[src/rtl/inst_fetch_pkg.sv]
// Shared constants and FSM encoding for the instruction-fetch front end.
// PC register resets to BOOT_PC so the BOOT step lands on address 0.
package inst_fetch_pkg;

  localparam int INSTR_WIDTH = 32;
  localparam int PC_STEP     = 4;

  localparam logic [31:0] BOOT_PC = 32'hFFFF_FFFC;

  typedef enum logic [2:0] {
    IF_BOOT  = 3'd0,
    IF_REQ   = 3'd1,
    IF_WAIT  = 3'd2,
    IF_HOLD  = 3'd3,
    IF_DRAIN = 3'd4
  } if_state_e;

  typedef struct packed {
    logic [INSTR_WIDTH-1:0] pc;
    logic [INSTR_WIDTH-1:0] instr;
  } if_entry_t;

endpackage

[src/rtl/inst_fetch_if.sv]
// Instruction memory req/gnt/rvalid bundle.
// master = fetch unit, slave = memory.
interface inst_fetch_if
  import inst_fetch_pkg::*;
#(
  parameter int W = INSTR_WIDTH
) ();

  logic         imem_req;
  logic [W-1:0] imem_addr;
  logic         imem_gnt;
  logic         imem_rvalid;
  logic [W-1:0] imem_rdata;

  modport master (
    output imem_req,
    output imem_addr,
    input  imem_gnt,
    input  imem_rvalid,
    input  imem_rdata
  );

  modport slave (
    input  imem_req,
    input  imem_addr,
    output imem_gnt,
    output imem_rvalid,
    output imem_rdata
  );

endinterface

[src/rtl/if_buffer.sv]
// Single-entry {pc, instr} holding register for a stalled response.
// clear wins over load.
module if_buffer
  import inst_fetch_pkg::*;
#(
  parameter int W = INSTR_WIDTH
) (
  input  logic         clk,
  input  logic         rst,
  input  logic         load,
  input  logic         clear,
  input  logic [W-1:0] pc_in,
  input  logic [W-1:0] instr_in,
  output logic [W-1:0] pc_out,
  output logic [W-1:0] instr_out,
  output logic         valid
);

  logic [W-1:0] pc_q, pc_d;
  logic [W-1:0] instr_q, instr_d;
  logic         valid_q, valid_d;

  always_comb begin
    pc_d    = pc_q;
    instr_d = instr_q;
    valid_d = valid_q;
    if (clear) begin
      pc_d    = '0;
      instr_d = '0;
      valid_d = 1'b0;
    end else if (load) begin
      pc_d    = pc_in;
      instr_d = instr_in;
      valid_d = 1'b1;
    end
  end

  always_ff @(posedge clk or posedge rst) begin
    if (rst) begin
      pc_q    <= '0;
      instr_q <= '0;
      valid_q <= 1'b0;
    end else begin
      pc_q    <= pc_d;
      instr_q <= instr_d;
      valid_q <= valid_d;
    end
  end

  assign pc_out    = pc_q;
  assign instr_out = instr_q;
  assign valid     = valid_q;

endmodule

[src/rtl/inst_fetch.sv]
// Fetch FSM: drives PC register, one outstanding imem request,
// delivers {pc, instr} to IF/ID with stall and redirect handling.
module inst_fetch
  import inst_fetch_pkg::*;
#(
  parameter int INSTR_WIDTH = inst_fetch_pkg::INSTR_WIDTH,
  parameter int PC_STEP     = inst_fetch_pkg::PC_STEP
) (
  input  logic                   clk,
  input  logic                   rst,
  input  logic [INSTR_WIDTH-1:0] pc,
  output logic                   pc_en,
  output logic [INSTR_WIDTH-1:0] next_pc,
  input  logic                   redirect_valid,
  input  logic [INSTR_WIDTH-1:0] redirect_target,
  input  logic                   id_stall,
  inst_fetch_if.master           imem,
  output logic                   if_valid,
  output logic [INSTR_WIDTH-1:0] if_pc,
  output logic [INSTR_WIDTH-1:0] if_instr
);

  localparam int W = INSTR_WIDTH;

  if_state_e state_q, state_d;
  logic [W-1:0] addr_q, addr_d;

  logic         buf_load, buf_clear, buf_valid;
  logic [W-1:0] buf_pc, buf_instr;

  logic         pc_en_c, if_valid_c, req_c;
  logic [W-1:0] next_pc_c, if_pc_c, if_instr_c;
  logic [W-1:0] pc_inc;
  logic         redir;

  assign pc_inc = pc + W'(PC_STEP);
  assign redir  = redirect_valid;

  if_buffer #(.W(W)) u_buf (
    .clk      (clk),
    .rst      (rst),
    .load     (buf_load),
    .clear    (buf_clear),
    .pc_in    (addr_q),
    .instr_in (imem.imem_rdata),
    .pc_out   (buf_pc),
    .instr_out(buf_instr),
    .valid    (buf_valid)
  );

  always_comb begin
    state_d    = state_q;
    addr_d     = addr_q;
    pc_en_c    = 1'b0;
    req_c      = 1'b0;
    if_valid_c = 1'b0;
    if_pc_c    = '0;
    if_instr_c = '0;
    buf_load   = 1'b0;
    buf_clear  = 1'b0;
    next_pc_c  = pc_inc;

    unique case (state_q)
      IF_BOOT: begin
        pc_en_c = 1'b1;
        state_d = IF_REQ;
      end
      IF_REQ: begin
        req_c  = 1'b1;
        addr_d = pc;
        if (redir) begin
          pc_en_c = 1'b1;
          state_d = imem.imem_gnt ? IF_DRAIN : IF_REQ;
        end else if (imem.imem_gnt) begin
          state_d = IF_WAIT;
        end
      end
      IF_WAIT: begin
        if (redir) begin
          pc_en_c = 1'b1;
          state_d = imem.imem_rvalid ? IF_REQ : IF_DRAIN;
        end else if (imem.imem_rvalid) begin
          if (!id_stall) begin
            if_valid_c = 1'b1;
            if_pc_c    = addr_q;
            if_instr_c = imem.imem_rdata;
            pc_en_c    = 1'b1;
            state_d    = IF_REQ;
          end else begin
            buf_load = 1'b1;
            state_d  = IF_HOLD;
          end
        end
      end
      IF_HOLD: begin
        if (redir) begin
          pc_en_c   = 1'b1;
          buf_clear = 1'b1;
          state_d   = IF_REQ;
        end else begin
          if_valid_c = buf_valid;
          if_pc_c    = buf_pc;
          if_instr_c = buf_instr;
          if (!id_stall) begin
            pc_en_c   = 1'b1;
            buf_clear = 1'b1;
            state_d   = IF_REQ;
          end
        end
      end
      IF_DRAIN: begin
        // latest redirect wins; the stale response just ends the drain
        if (redir) pc_en_c = 1'b1;
        if (imem.imem_rvalid) state_d = IF_REQ;
      end
      default: state_d = IF_BOOT;
    endcase

    if (redir && state_q != IF_BOOT) next_pc_c = redirect_target;
  end

  always_ff @(posedge clk or posedge rst) begin
    if (rst) begin
      state_q <= IF_BOOT;
      addr_q  <= '0;
    end else begin
      state_q <= state_d;
      addr_q  <= addr_d;
    end
  end

  always_comb begin
    pc_en    = pc_en_c;
    next_pc  = next_pc_c;
    if_valid = if_valid_c;
    if_pc    = if_pc_c;
    if_instr = if_instr_c;
    imem.imem_req = req_c;
    if (rst) begin
      pc_en    = 1'b0;
      next_pc  = '0;
      if_valid = 1'b0;
      if_pc    = '0;
      if_instr = '0;
      imem.imem_req = 1'b0;
    end
  end

  assign imem.imem_addr = pc;

  a_no_unsolicited_rvalid: assert property (
    @(posedge clk) disable iff (rst)
    imem.imem_rvalid |-> (state_q inside {IF_WAIT, IF_DRAIN})
  );

endmodule

[src/flat_wrapper.sv]
// flat-port wrapper written by rule: the top's interface ports become plain ports
module inst_fetch_flat import inst_fetch_pkg::*;
#(
  parameter int INSTR_WIDTH = inst_fetch_pkg::INSTR_WIDTH,
  parameter int PC_STEP     = inst_fetch_pkg::PC_STEP
)
  (clk, rst, pc, pc_en, next_pc, redirect_valid, redirect_target, id_stall, if_valid, if_pc, if_instr, imem_imem_req, imem_imem_addr, imem_imem_gnt, imem_imem_rvalid, imem_imem_rdata);
  inst_fetch_if imem_i ();
  input  logic clk;
  input  logic rst;
  input  logic [INSTR_WIDTH-1:0] pc;
  output logic pc_en;
  output logic [INSTR_WIDTH-1:0] next_pc;
  input  logic redirect_valid;
  input  logic [INSTR_WIDTH-1:0] redirect_target;
  input  logic id_stall;
  output logic if_valid;
  output logic [INSTR_WIDTH-1:0] if_pc;
  output logic [INSTR_WIDTH-1:0] if_instr;
  output wire logic [$bits(imem_i.imem_req)-1:0] imem_imem_req;
  output wire logic [$bits(imem_i.imem_addr)-1:0] imem_imem_addr;
  input wire logic [$bits(imem_i.imem_gnt)-1:0] imem_imem_gnt;
  input wire logic [$bits(imem_i.imem_rvalid)-1:0] imem_imem_rvalid;
  input wire logic [$bits(imem_i.imem_rdata)-1:0] imem_imem_rdata;
  assign imem_imem_req = imem_i.imem_req;
  assign imem_imem_addr = imem_i.imem_addr;
  assign imem_i.imem_gnt = imem_imem_gnt;
  assign imem_i.imem_rvalid = imem_imem_rvalid;
  assign imem_i.imem_rdata = imem_imem_rdata;
  inst_fetch #(.INSTR_WIDTH(INSTR_WIDTH), .PC_STEP(PC_STEP)) u_core (.clk(clk), .rst(rst), .pc(pc), .pc_en(pc_en), .next_pc(next_pc), .redirect_valid(redirect_valid), .redirect_target(redirect_target), .id_stall(id_stall), .imem(imem_i), .if_valid(if_valid), .if_pc(if_pc), .if_instr(if_instr));
endmodule
[config.mk]
export PLATFORM = ihp-sg13g2
export DESIGN_NAME = inst_fetch_flat
export DESIGN_NICKNAME = d
export VERILOG_FILES = /design/src/rtl/inst_fetch_pkg.sv /design/src/rtl/inst_fetch_if.sv /design/src/rtl/if_buffer.sv /design/src/rtl/inst_fetch.sv /design/src/flat_wrapper.sv
export SDC_FILE = /design/constraint.sdc
export NUM_CORES = 1
export LEC_CHECK = 0
export BUFFER_PORTS_ARGS = -buffer_cell sg13g2_buf_2
export CAP_MARGIN = 25
export CORE_UTILIZATION = 40
export CTS_CLUSTER_DIAMETER = 120
export CTS_CLUSTER_SIZE = 7
export DETAILED_ROUTE_END_ITERATION = 8
export PLACE_DENSITY = 0.7
export SKIP_LAST_GASP = 1
export SYNTH_ARGS = -nofsm -noshare
export SYNTH_HDL_FRONTEND = slang
export SYNTH_SLANG_ARGS = --single-unit
[constraint.sdc]
create_clock -name clk -period 5.1 [get_ports clk]
set_input_delay 0.51 -clock clk [delete_from_list [all_inputs] [get_ports clk]]
set_output_delay 0.51 -clock clk [all_outputs]
set_load 0.03 [all_outputs]
[ihp-sg13g2_excerpts/config.mk]
# From ihp-sg13g2/config.mk (excerpt)
# The design's config.mk overrides what is set with ?=.
export DONT_USE_CELLS += \
sg13g2_lgcp_1 \
sg13g2_sighold \
sg13g2_slgcp_1 \
sg13g2_dfrbp_2
export MIN_ROUTING_LAYER    ?= Metal2
export MAX_ROUTING_LAYER    ?= Metal5
[ihp-sg13g2_excerpts/tech.lef]
# From ihp-sg13g2/lef/sg13g2_tech.lef (excerpt)
LAYER Metal1
  TYPE ROUTING ;
  DIRECTION HORIZONTAL ;
  PITCH 0.42 ;
  WIDTH 0.16 ;
END Metal1
LAYER Metal2
  TYPE ROUTING ;
  DIRECTION VERTICAL ;
  PITCH 0.48 ;
  WIDTH 0.20 ;
END Metal2
LAYER Metal3
  TYPE ROUTING ;
  DIRECTION HORIZONTAL ;
  PITCH 0.42 ;
  WIDTH 0.20 ;
END Metal3
LAYER Metal4
  TYPE ROUTING ;
  DIRECTION VERTICAL ;
  PITCH 0.48 ;
  WIDTH 0.20 ;
END Metal4
LAYER Metal5
  TYPE ROUTING ;
  DIRECTION HORIZONTAL ;
  PITCH 0.42 ;
  WIDTH 0.20 ;
END Metal5
# From ihp-sg13g2/lef/sg13g2_stdcell.lef (excerpt)
SITE CoreSite
  CLASS CORE ;
  SIZE 0.48 BY 3.78 ;
END CoreSite
[ihp-sg13g2_excerpts/setRC.tcl]
# From ihp-sg13g2/setRC.tcl (excerpt)
# kohm/um and pF/um, for estimates until the routed wires are extracted.
set_layer_rc -layer Metal2 -resistance 2.53519E-03 -capacitance 1.69121E-04
set_layer_rc -layer Metal3 -resistance 1.54329E-03 -capacitance 1.82832E-04
set_layer_rc -layer Metal4 -resistance 6.31424E-04 -capacitance 1.66454E-04
set_layer_rc -layer Metal5 -resistance 6.84051E-04 -capacitance 8.57431E-05
set_wire_rc -signal -resistance 2.07259E-03 -capacitance 1.73072E-04
set_wire_rc -clock -resistance 2.48603E-03 -capacitance 1.44812E-04
[ihp-sg13g2_excerpts/cells.lib]
/* An excerpt, not the whole library; the values are those that the flow read. It holds, for a
   selection of cell families, the type with the most instances after synthesis (run 1). It also
   covers part of the worst setup path after synthesis (run 1). Delay tables are given for some arcs
   of that path. Where several tables fit an arc's edges, the slowest sets its delay; tables that
   set no delay on this path are left out. Everything else is left out. */
/* ihp-sg13g2/lib/sg13g2_stdcell_typ_1p20V_25C.lib */
library (sg13g2_stdcell_typ_1p20V_25C) {
  delay_model : table_lookup;
  capacitive_load_unit (1,pf);
  leakage_power_unit : "1pW";
  time_unit : "1ns";
  voltage_unit : "1V";
  input_threshold_pct_fall : 50;
  input_threshold_pct_rise : 50;
  nom_temperature : 25;
  nom_voltage : 1.2;
  output_threshold_pct_fall : 50;
  output_threshold_pct_rise : 50;
  slew_lower_threshold_pct_fall : 20;
  slew_lower_threshold_pct_rise : 20;
  slew_upper_threshold_pct_fall : 80;
  slew_upper_threshold_pct_rise : 80;
  operating_conditions (sg13g2_stdcell_typ_1p20V_25C) {
    process : 1;
    temperature : 25;
    voltage : 1.2;
  }
  lu_table_template (TIMING_DELAY_7x7ds1) {
    variable_1 : input_net_transition;
    variable_2 : total_output_net_capacitance;
  }
  cell (sg13g2_buf_1) {
    area : 7.2576;
    cell_leakage_power : 110.317;
    pin (X) {
      direction : "output";
      function : "A";
      timing () {
        related_pin : "A";
        timing_sense : positive_unate;
        timing_type : combinational;
        cell_rise (TIMING_DELAY_7x7ds1) {
          index_1 ("0.0186, 0.0966, 0.174, 0.3294, 0.6408, 1.263, 2.5074");
          index_2 ("0.001, 0.0234, 0.039, 0.0648, 0.108, 0.18, 0.3");
          values ( \
            "0.0497009, 0.115315, 0.158891, 0.230819, 0.350969, 0.551218, 0.884669", \
            "0.0829743, 0.149228, 0.192875, 0.26469, 0.385024, 0.585176, 0.91895", \
            "0.103788, 0.170779, 0.214343, 0.286279, 0.406452, 0.606907, 0.940268", \
            "0.132908, 0.202704, 0.246186, 0.317797, 0.437829, 0.63809, 0.971759", \
            "0.172056, 0.249008, 0.292117, 0.363637, 0.483223, 0.683356, 1.01661", \
            "0.224761, 0.315172, 0.358203, 0.429152, 0.5489, 0.747993, 1.08054", \
            "0.295565, 0.406667, 0.45348, 0.525325, 0.64542, 0.845755, 1.1786" \
          );
        }
      }
    }
    pin (A) {
      direction : "input";
      capacitance : 0.00226339;
      rise_capacitance : 0.00229273;
      fall_capacitance : 0.00223405;
    }
  }
  cell (sg13g2_dfrbpq_1) {
    area : 48.9888;
    cell_leakage_power : 510.516;
    pin (Q) {
      direction : "output";
      function : "IQ";
    }
    pin (CLK) {
      direction : "input";
      capacitance : 0.00276968;
      rise_capacitance : 0.00296935;
      fall_capacitance : 0.00253673;
    }
    pin (D) {
      direction : "input";
      capacitance : 0.00141962;
      rise_capacitance : 0.00140953;
      fall_capacitance : 0.00142972;
    }
    pin (RESET_B) {
      direction : "input";
      capacitance : 0.00508666;
      rise_capacitance : 0.00509659;
      fall_capacitance : 0.00507838;
    }
    ff (IQ,IQN) {
      clear : "RESET_B'";
      clocked_on : "CLK";
      next_state : "D";
    }
  }
  cell (sg13g2_inv_1) {
    area : 5.4432;
    pin (Y) {
      direction : "output";
      function : "!(A)";
      timing () {
        related_pin : "A";
        timing_sense : negative_unate;
        timing_type : combinational;
        cell_rise (TIMING_DELAY_7x7ds1) {
          index_1 ("0.0186, 0.0966, 0.174, 0.3294, 0.6408, 1.263, 2.5074");
          index_2 ("0.001, 0.0234, 0.039, 0.0648, 0.108, 0.18, 0.3");
          values ( \
            "0.0205647, 0.0848969, 0.128137, 0.199515, 0.318905, 0.518173, 0.849492", \
            "0.0398334, 0.127379, 0.172342, 0.243951, 0.363448, 0.563548, 0.894211", \
            "0.0494593, 0.16103, 0.211237, 0.285953, 0.405855, 0.604919, 0.93662", \
            "0.06145, 0.213087, 0.276414, 0.363301, 0.491278, 0.693125, 1.02497", \
            "0.0755205, 0.288689, 0.374069, 0.487653, 0.64212, 0.86334, 1.20383", \
            "0.0904964, 0.386189, 0.508826, 0.663145, 0.869187, 1.1435, 1.52963", \
            "0.103076, 0.507299, 0.680755, 0.904929, 1.19043, 1.56201, 2.05537" \
          );
        }
      }
    }
    pin (A) {
      direction : "input";
      capacitance : 0.00286745;
      rise_capacitance : 0.0029192;
      fall_capacitance : 0.00281571;
    }
  }
  cell (sg13g2_nand2_1) {
    area : 7.2576;
    cell_leakage_power : 81.2456;
    pin (Y) {
      direction : "output";
      function : "!(A*B)";
    }
    pin (A) {
      direction : "input";
      capacitance : 0.00288593;
      rise_capacitance : 0.00292764;
      fall_capacitance : 0.00284422;
    }
    pin (B) {
      direction : "input";
      capacitance : 0.00297812;
      rise_capacitance : 0.00309603;
      fall_capacitance : 0.0028602;
    }
  }
  cell (sg13g2_nor2_1) {
    area : 7.2576;
    cell_leakage_power : 82.9235;
    pin (Y) {
      direction : "output";
      function : "!(A+B)";
    }
    pin (A) {
      direction : "input";
      capacitance : 0.00304068;
      rise_capacitance : 0.00301218;
      fall_capacitance : 0.00306918;
    }
    pin (B) {
      direction : "input";
      capacitance : 0.00291906;
      rise_capacitance : 0.00299277;
      fall_capacitance : 0.00284534;
    }
  }
  cell (sg13g2_o21ai_1) {
    area : 9.072;
    cell_leakage_power : 126.64;
    pin (Y) {
      direction : "output";
      function : "!((A1+A2)*B1)";
      timing () {
        related_pin : "B1";
        timing_sense : negative_unate;
        timing_type : combinational;
        when : "(!A1 * A2)";
        cell_fall (TIMING_DELAY_7x7ds1) {
          index_1 ("0.0186, 0.0966, 0.174, 0.3294, 0.6408, 1.263, 2.5074");
          index_2 ("0.001, 0.0234, 0.039, 0.0648, 0.108, 0.18, 0.3");
          values ( \
            "0.0305325, 0.125421, 0.189685, 0.295857, 0.473533, 0.769475, 1.2627", \
            "0.0513187, 0.164905, 0.230136, 0.336448, 0.514298, 0.81075, 1.30396", \
            "0.0623565, 0.198658, 0.268314, 0.376429, 0.554242, 0.850408, 1.34397", \
            "0.0764785, 0.250706, 0.332275, 0.450627, 0.633447, 0.929889, 1.42266", \
            "0.0946925, 0.325776, 0.429484, 0.57201, 0.778373, 1.08925, 1.58432", \
            "0.116567, 0.429012, 0.565673, 0.750947, 1.00547, 1.36629, 1.89842", \
            "0.139551, 0.558188, 0.747135, 0.995308, 1.33004, 1.78661, 2.42144" \
          );
        }
      }
    }
    pin (A1) {
      direction : "input";
      capacitance : 0.00337155;
      rise_capacitance : 0.00346418;
      fall_capacitance : 0.00327892;
    }
    pin (A2) {
      direction : "input";
      capacitance : 0.0033406;
      rise_capacitance : 0.00352754;
      fall_capacitance : 0.00315366;
    }
    pin (B1) {
      direction : "input";
      capacitance : 0.00320963;
      rise_capacitance : 0.00329962;
      fall_capacitance : 0.00311964;
    }
  }
}
## Cells and area after synthesis (run 1), for the excerpt's cell types

Instances and area:

| cell | count | area of all instances (um^2) |
|---|---|---|
| nand2_1 | 148 | 1,074.1 |
| dfrbpq_1 | 100 | 4,898.9 |
| o21ai_1 | 89 | 807.4 |
| nor2_1 | 87 | 631.4 |
| buf_1 | 81 | 587.9 |
| inv_1 | 16 | 87.1 |
| types not in the excerpt (24) | 293 | 3,414.0 |
| all cells | 814 | 11,500.8 |

## Cell delays on the worst setup path before layout (run 1)

Ideal clock, no wire load.

- Path type: input -> output
- Arrival at the input port: 0.5100 ns

Arc by arc:

| cell | arc | transitions | input transition (ns) | fanout | output load (pF) | cell delay (ns) |
|---|---|---|---|---|---|---|
| inv_1 | A -> Y | fall -> rise | 0.0000 | 6 | 0.0170 | 0.0579 |
| buf_1 | A -> X | rise -> rise | 0.0728 | 10 | 0.0302 | 0.1580 |
| buf_1 | A -> X | rise -> rise | 0.1315 | 109 | 0.5378 | 1.5897 |
| o21ai_1 | B1 -> Y | rise -> fall | 2.1807 | 1 | 0.0028 | 0.1650 |
| a21oi_1 | B1 -> Y | fall -> rise | 0.2244 | 1 | 0.0300 | 0.3062 |

- Data arrival time: 2.7869 ns
- Required time: 4.5900 ns
- Slack: 1.8031 ns

==> results of run 1 <==
==> cells in the mapped netlist (3+ instances only) <==
cell type	number	area, um^2
inv_1	16	87.1
a22oi_1	66	716
nand3b_1	7	88.9
nand3_1	27	245
xnor2_1	9	131
nand2_1	148	1070
nor4_1	5	54.4
nand2b_1	11	99.8
buf_1	81	588
or2_1	7	63.5
or4_1	7	102
and4_1	4	58.1
nor3_1	14	127
buf_2	31	281
dfrbpq_1	100	4900
o21ai_1	89	807
nand4_1	14	152
and2_1	4	36.3
mux2_1	33	599
a221oi_1	7	102
nor4_2	4	87.1
nor2_1	87	631
a21oi_1	29	263
buf_8	3	70.8
==> stage by stage <==
step / instances / hold slack, ps / utilization
floorplan: 814 / 273 / -
detailed placement: 1037 / 286 / 0.478
finish: 1066 / 292 / 0.507
CTS: 1066 / 295 / 0.507
global route: 1066 / 306 / 0.507
global placement: 1037 / 282 / 0.478
==> logic make-up after synthesis <==
kind of cell,after synthesis
muxes,33
and+or+nand+nor,345
DFF,100
buffers and inverters,132
AOI/OAI and AO/OA,193
xor gates and xnor gates,11
==> power by group <==
part | switching, uW | internal, uW
Sequential | 122 | 1470
Clock | 235 | 476
Combinational | 405 | 319
Total | 761 | 2270
==> registers in the layout (all words and copies together), names as in the netlist <==
register                flops
u_core.state_q              3
u_core.u_buf.pc_out        32
u_core.addr_q              32
u_core.u_buf.instr_out     32
u_core.u_buf.valid          1
==> layout make-up <==
cell class	instances	share of cell area
Clock inverter	12	0.00459
Sequential cell	100	0.344
Clock buffer	17	0.0526
Inverter	16	0.00611
Timing Repair Buffer	339	0.202
Multi-Input combinational cell	582	0.391
==> worst max-delay path, stage by stage, from the launching register on <==
cell and delay (ps):
dfrbpq_1 230, nand2b_1 180, nor3_1 290, buf_1 220, buf_1 190, buf_1 190
buf_1 190, a22oi_1 90, nor2_1 70, buf_2 130
==> per-layer routing <==
metal | up-vias | GRT usage | share of wire
Metal1 | 3350 | - | -
Metal5 | - | 0 | 0.0015
Metal2 | 2869 | 0.203 | 0.49
Metal3 | 88 | 0.154 | 0.49
Metal4 | 2 | 0.00244 | 0.019
==> worst min path at each step <==
stage	cells past startpoint	slack [ps]	to
after floorplan	2	270	u_core.u_buf.instr_out[0]
after global placement	2	280	u_core.u_buf.pc_out[30]
after detailed placement	2	290	u_core.u_buf.instr_out[4]
after CTS	2	300	u_core.u_buf.pc_out[12]
after global routing	2	310	u_core.u_buf.pc_out[7]
final	2	290	u_core.u_buf.instr_out[9]
==> flow_summary.ini, run 1 <==
[status]
status = finished, violations left
violations = max-fanout violations

[yosys]
avgSynthCellArea_um2 = 14.1
ys_ff_latch = 100
synthSimpleGateAreaFrac = 0.251
synthesis.nets = 916
post_synth_num_cell_types = 30
syn_inst = 814
synth-compound-area-share = 0.166
yosysSeqAreaShare = 0.426
synth_mux_area_frac = 0.0521
synth_xor_area_frac = 0.0139
synth.cell_area_um2 = 11500
synth_flop_cell = dfrbpq_1
synth_comb_area_leader = simple AND/OR/NAND/NOR gates
yosys_warnings = 1

[timing]
hold_violations = 0
finalSetupViolations = 0
setup_ws_ps = 2520
fmax_mhz = 387
maxSlewViolCount = 0
rsz0062_at_grt = no
relSlewSlack = 0.832
setup_tns_ps = 0
min_period_ps = 2580
fanout_violations = 1
finalClockSkew_ps = 8.06
tightest_slew_ps = 421
finalCritPeriodShare = 0.506

[clocking]
post-cts-setup-buffers = 0
post_cts_resized = 0
cts_tree = built
cts_max_level = 4
hold_buffers = 0
clk_path_buf_depth = 2
clk_latency_ps = 300
cts.sink_count = 100
cts_made_buffers = 17
cts_root_buf = buf_8
clk_pin_slew_ps = 30

[place]
hpwl_mm = 23.3
placed_area_um2 = 13400
gp_congestion = 0.605
dp_slack_ps = 2620
io_buffers = 232

[power]
pwr_density_cell_nw_per_um2 = 213
finalPower_uw = 3030
vdd_drop_max_uv = 4800
p_leak_uw = 0.939

[run]
cap_viol_max_count = 0

[drt]
wl_metal3_mm = 13.8
drtPass1Iterations = 5
drc = 0
drtAntennaViolNets = 0
vias = 6309
via_per_inst = 5.92
wl_mm = 28.2
wl_metal4_um = 538
drtIter0Drc = 272
wire_per_inst_um = 26.4
metal2_length_mm = 13.8

[final_layout]
multiInputGateArea_um2 = 5560
final_cell_mix = 232 x buf_2, 148 x nand2_1, 107 x buf_1
final_cell_area_um2 = 14200
fill_cells = 1683
area_growth_pct = 23.8
seq_area_um2 = 4900
num_antenna_cells = 0
fin_nets = 1158
post_route_cells_drive_above_1_share = 0.237
layout_commonest_cell = buf_2

[floorplan]
rows = 44
core_area_um2 = 28100
ioPinCount = 233
fp.dieArea_um2 = 41900
die_width_um = 205
num_tap_cells = 0
die_h_um = 205
start_util = 0.409

[setup_path]
setup.worst_path.start = u_core.state_q[1]
end_kind = primary output
cp_data_arrival_time_ps = 2070
timing.reg2reg.setup_slack_ps = 3380
cp-endpoint = if_instr[31]
crit_type = reg -> out
r2r-end = u_core.u_buf.instr_out[23]
critPathLaunchType = flip-flop
critPathMaxFanout = 8
r2r-start = u_core.state_q[1]
cp_data_required_time_ps = 4590
rr_worst_depth = 8

[global_routing]
grt_first_pass_wirelength_mm = 43.5
grtUsageTotal = 0.0888
grt_pass1_vias = 6502
antenna_found_initial = 0
overflow = 0
grt_max_degree = 17

[worst_hold_path]
min_path_type = reg -> reg
hold_start = u_core.u_buf.instr_out[9]
(Power assumes the default switching activity.)
==> run 2: changes to the inputs <==
==> constraint.sdc (replaced) <==
create_clock -name clk -period 2.6 [get_ports clk]
set_input_delay 0.26 -clock clk [delete_from_list [all_inputs] [get_ports clk]]
set_output_delay 0.26 -clock clk [all_outputs]
set_load 0.03 [all_outputs]
==> run 2 against run 1 <==
  * The run still ends with max-fanout violations unresolved
  * Combinational power increased by 100%
  * Sequential power increased by 97%
  * Count of clock-buffer cells in the layout unchanged
  * Highest routed layer is now Metal4
  * Worst setup slack got worse by 2100 ps
  * Non-clock buffer count increased by 10
  * Routed wire length increased by 1.2%
  * Final cell count increased by 0.94%
  * Die area unchanged
==> flow_summary.ini, run 2 (same netlist as run 1, synthesis figures left out) <==
[final_layout]
num_antenna_cells = 0
final_cell_area_um2 = 14400
final_cells = 1076
fin_util = 0.511
post_route_cells_drive_above_1_share = 0.242
final_cell_mix = 237 x buf_2, 148 x nand2_1, 110 x buf_1
area_growth_pct = 24.8
fill_cells = 1670
fin_nets = 1168
layout_commonest_cell = buf_2

[drt]
drtAntennaViolNets = 0
vias = 6469
wire_per_inst_um = 26.5
drtPass1Iterations = 4
drtIter0Drc = 275
wl_mm = 28.5
via_per_inst = 6.01
drc = 0

[floorplan]
rows = 44
die_width_um = 205
start_util = 0.409
die_h_um = 205
ioPinCount = 233
core_area_um2 = 28100
fp.dieArea_um2 = 41900
num_tap_cells = 0

[setup_path]
crit_type = reg -> out
end_kind = primary output
critPathMaxFanout = 8
cp_data_arrival_time_ps = 1960
critPathTopFamily = simple AND/OR/NAND/NOR gates
cp_slowest_stage_delay_ps = 530
crit_buf_inv = 3
cp_cell_sequence = nand2b_1 > nor3_1 > buf_8 > buf_1 > a22oi_1 > nor2_1 > buf_2
critPathLaunchType = flip-flop
slowest_stage = nor3_1
cp_data_required_time_ps = 2340

[clocking]
cts_made_buffers = 17
cts_tree = built
post_cts_resized = 0
cts_max_level = 4
post-cts-setup-buffers = 0
cts.sink_count = 100
hold_buffers = 0
cts_root_buf = buf_8
clk_path_buf_depth = 2
clk_pin_slew_ps = 30
clk_latency_ps = 300

[place]
io_buffers = 232
placed_area_um2 = 13500
dp_slack_ps = 657
placed_cells = 1047
gp_congestion = 0.603
hpwl_mm = 23.5

[status]
status = finished, violations left
violations = max-fanout violations

[timing]
hold_violations = 0
finalCritPeriodShare = 0.854
finalSetupViolations = 0
tightest_slew_ps = 621
setup_tns_ps = 0
finalClockSkew_ps = 5.03
rsz0062_at_grt = no
setup_ws_ps = 378
min_period_ps = 2220
fmax_mhz = 450
relSlewSlack = 0.752
maxSlewViolCount = 0
fanout_violations = 1

[global_routing]
overflow = 0
grt_pass1_vias = 6704
antenna_found_initial = 0
grtUsageTotal = 0.0887
grt_first_pass_wirelength_mm = 43.4
grt_max_degree = 17

[run]
cap_viol_max_count = 0

[worst_hold_path]
min_path_type = in -> reg

[power]
pwr_density_cell_nw_per_um2 = 417
p_leak_uw = 0.935
vdd_drop_max_uv = 4720
==> run 2: metal layers <==
metal / track usage / wire length (um)
Metal3: 0.157 / 14300
Metal5: 0 / 0
Metal4: 0.00138 / 464
Metal2: 0.200 / 13800
==> run 2: worst paths after layout <==
path | startpoint | endpoint | slack [ps] | cells past startpoint
setup / recovery | u_core.state_q[1] | if_pc[2] | 380 | 7
hold / removal | imem_imem_rdata[4] | u_core.u_buf.instr_out[4] | 130 | 3
setup reg to reg | u_core.state_q[1] | u_core.u_buf.instr_out[1] | 930 | 7
hold reg to reg | u_core.u_buf.instr_out[23] | u_core.u_buf.instr_out[23] | 290 | 2
max in group asynchronous | rst | u_core.u_buf.pc_out[7] | 1330 | 6
min in group asynchronous | rst | u_core.u_buf.pc_out[21] | 470 | 3
==> run 2: where the power goes <==
part | internal (uW) | total, uW | switching (uW)
combinational | 643 | 1450 | 802
clock | 934 | 1390 | 460
sequential | 2890 | 3140 | 254
total | 4470 | 5980 | 1520
==> run 2: per-stage QoR <==
stage                     power (uW)  hold slack, ps
after global routing            6250             111
after global placement          4580             282
after detailed placement        4610             286
after CTS                       6020             107
final                           5980             130
after floorplan                 4110             273
==> run 2: final cells by class <==
class                      instances  area (um^2)  area share
timing repair buffer             349         3000       0.209
inverter                          16         87.1     0.00607
sequential                       100         4900       0.341
clock buffer                      17          749      0.0522
clock inverter                    12         65.3     0.00455
multi-input combinational        582         5560       0.387
==> run 2: tightest hold or removal path, cell delays in order <==
cell     delay [ps]
buf_2            60
nand2_1          30
o21ai_1          40
==> run 3: changes to the inputs <==
--- a/config.mk
+++ b/config.mk
@@ -7,10 +7,12 @@
 export LEC_CHECK = 0
 export BUFFER_PORTS_ARGS = -buffer_cell sg13g2_buf_2
 export CAP_MARGIN = 25
+export CORE_ASPECT_RATIO = 1.75
 export CORE_UTILIZATION = 40
 export CTS_CLUSTER_DIAMETER = 120
 export CTS_CLUSTER_SIZE = 7
 export DETAILED_ROUTE_END_ITERATION = 8
+export HOLD_SLACK_MARGIN = 0.08
 export PLACE_DENSITY = 0.7
 export SKIP_LAST_GASP = 1
 export SYNTH_ARGS = -nofsm -noshare
==> constraint.sdc (replaced) <==
create_clock -name clk -period 2.7 [get_ports clk]
set_input_delay 0.27 -clock clk [delete_from_list [all_inputs] [get_ports clk]]
set_output_delay 0.27 -clock clk [all_outputs]
set_load 0.03 [all_outputs]
==> run 3 against run 2 <==
  * The flow still finishes with violations (max-fanout violations)
  * Final area increased by 0.43%
  * Global-route usage increased by 0.19 points
  * Via count increased by 0.19%
  * Die area increased by 1.1%
  * Hold slack improved by 11 ps
  * Core utilization increased by 0.42 points
  * Critical path type unchanged
  * Largest power group unchanged
==> flow_summary.ini, run 3 (same netlist as run 1, synthesis figures left out) <==
[status]
status = finished, violations left
violations = max-fanout violations

[clocking]
cts.sink_count = 100
clk_path_buf_depth = 2
cts_root_buf = buf_8
cts_made_buffers = 17
post_cts_resized = 0
cts_tree = built
cts_max_level = 4
post-cts-setup-buffers = 0
clk_pin_slew_ps = 30
hold_buffers = 0
clk_latency_ps = 290

[final_layout]
final_cell_mix = 239 x buf_2, 148 x nand2_1, 110 x buf_1
fill_cells = 1706
post_route_cells_drive_above_1_share = 0.245
multiInputGateArea_um2 = 5560
fin_nets = 1173
num_antenna_cells = 0
final_cells = 1081
layout_commonest_cell = buf_2
fin_util = 0.515
seq_area_um2 = 4900
area_growth_pct = 25.4
final_cell_area_um2 = 14400

[drt]
vias = 6481
wl_metal3_mm = 13.7
drtAntennaViolNets = 0
drtIter0Drc = 415
via_per_inst = 6.00
wl_mm = 29.1
wl_metal4_um = 813
drc = 0
metal2_length_mm = 14.6
drtPass1Iterations = 4
wire_per_inst_um = 26.9

[global_routing]
metal2_usage = 0.221
overflow = 0
grtUsageTotal = 0.0906
antenna_found_initial = 0
grt_first_pass_wirelength_mm = 44.3
use_metal4 = 0.00114
grt_util_metal3 = 0.147
grt_max_degree = 17
top_usage_layer = Metal2
grt_pass1_vias = 6576

[timing]
hold_violations = 0
fmax_mhz = 457
finalSetupViolations = 0
setup_tns_ps = 0
relSlewSlack = 0.790
rsz0062_at_grt = no
fanout_violations = 1
finalCritPeriodShare = 0.810
finalClockSkew_ps = 2.41
tightest_slew_ps = 527
min_period_ps = 2190
maxSlewViolCount = 0

[setup_path]
setup.worst_path.start = u_core.state_q[1]
end_kind = primary output
cp_slowest_stage_delay_ps = 460
critPathLaunchType = flip-flop
cp-endpoint = if_pc[4]
timing.reg2reg.setup_slack_ps = 1070
cp_data_arrival_time_ps = 1920
slowest_stage = nor4_2
cp_cell_sequence = nand2b_1 > nor4_2 > buf_4 > buf_1 > a22oi_1 > nor2_1 > buf_2
rr_worst_depth = 6
r2r-end = u_core.u_buf.pc_out[21]
r2r-start = u_core.state_q[1]
cp_data_required_time_ps = 2430
critPathMaxFanout = 8
crit_type = reg -> out

[floorplan]
ioPinCount = 233
die_h_um = 259
rows = 58
die_width_um = 163
num_tap_cells = 0
core_area_um2 = 28000
fp.dieArea_um2 = 42300
start_util = 0.411

[place]
hpwl_mm = 23.8
placed_cells = 1052
placed_area_um2 = 13600
io_buffers = 232
gp_congestion = 0.593

[power]
p_comb_frac = 0.241
pwr-share-seq = 0.523
power.internal_uw = 4300
p_sw_frac = 0.252
p_clk_frac = 0.235
pwr_density_cell_nw_per_um2 = 398
power_switching_uw = 1450
p_leak_uw = 0.918
vdd_drop_max_uv = 7310

[run]
cap_viol_max_count = 0

[worst_hold_path]
min_path_type = in -> reg
==> run 3: cell count changes in the layout (fill, tap and decap cells not counted), sizes merged <==
cell  delta
buf      +5
==> run 3: routing by layer <==
metal | share of wire | vias to the layer above
Metal2 | 0.50 | 2978
Metal4 | 0.028 | 0
Metal5 | 0 | -
Metal1 | - | 3380
Metal3 | 0.47 | 123
==> run 3: stage by stage <==
step	hold WS (ps)	total power (uW)	setup slack, ps
floorplan	273	3960	675
global placement	281	4390	631
detailed placement	285	4420	611
CTS	108	5790	404
global route	118	6020	221
finish	142	5750	512
==> run 3: critical path, delay by kind of cell, from the launching register on <==
family,cells,cell delay (ps)
AO/OA/AOI/OAI,1,120
buffers and inverters,3,540
flip-flops,1,230
AND/OR/NAND/NOR,3,720
==> run 3: worst min path at each step <==
| stage | startpoint | to | slack (ps) | cells past startpoint |
|---|---|---|---|---|
| finish | imem_imem_rdata[4] | u_core.u_buf.instr_out[4] | 140 | 3 |
| global route | imem_imem_rdata[4] | u_core.u_buf.instr_out[4] | 120 | 3 |
| CTS | imem_imem_rdata[4] | u_core.u_buf.instr_out[4] | 110 | 3 |
| detailed placement | u_core.u_buf.pc_out[18] | u_core.u_buf.pc_out[18] | 290 | 2 |
| global placement | u_core.u_buf.pc_out[10] | u_core.u_buf.pc_out[10] | 280 | 2 |
| floorplan | u_core.u_buf.instr_out[0] | u_core.u_buf.instr_out[0] | 270 | 2 |
==> run 3: layout make-up <==
cell class / instances / share of cell area
inverters: 16 / 0.00604
clock inverters: 12 / 0.00453
multi-input cells: 582 / 0.386
flip-flops and latches: 100 / 0.340
repair buffers: 354 / 0.212
clock buffers: 17 / 0.0520
==> run 3: power groups by stage <==
stage          clock (uW)  sequential [uW]  combinational [uW]
2_1_floorplan           0             2940                1020
3_3_place_gp            0             3020                1370
3_5_place_dp            0             3040                1390
4_1_cts              1370             3020                1400
5_1_grt              1430             3060                1530
6_report             1350             3010                1390
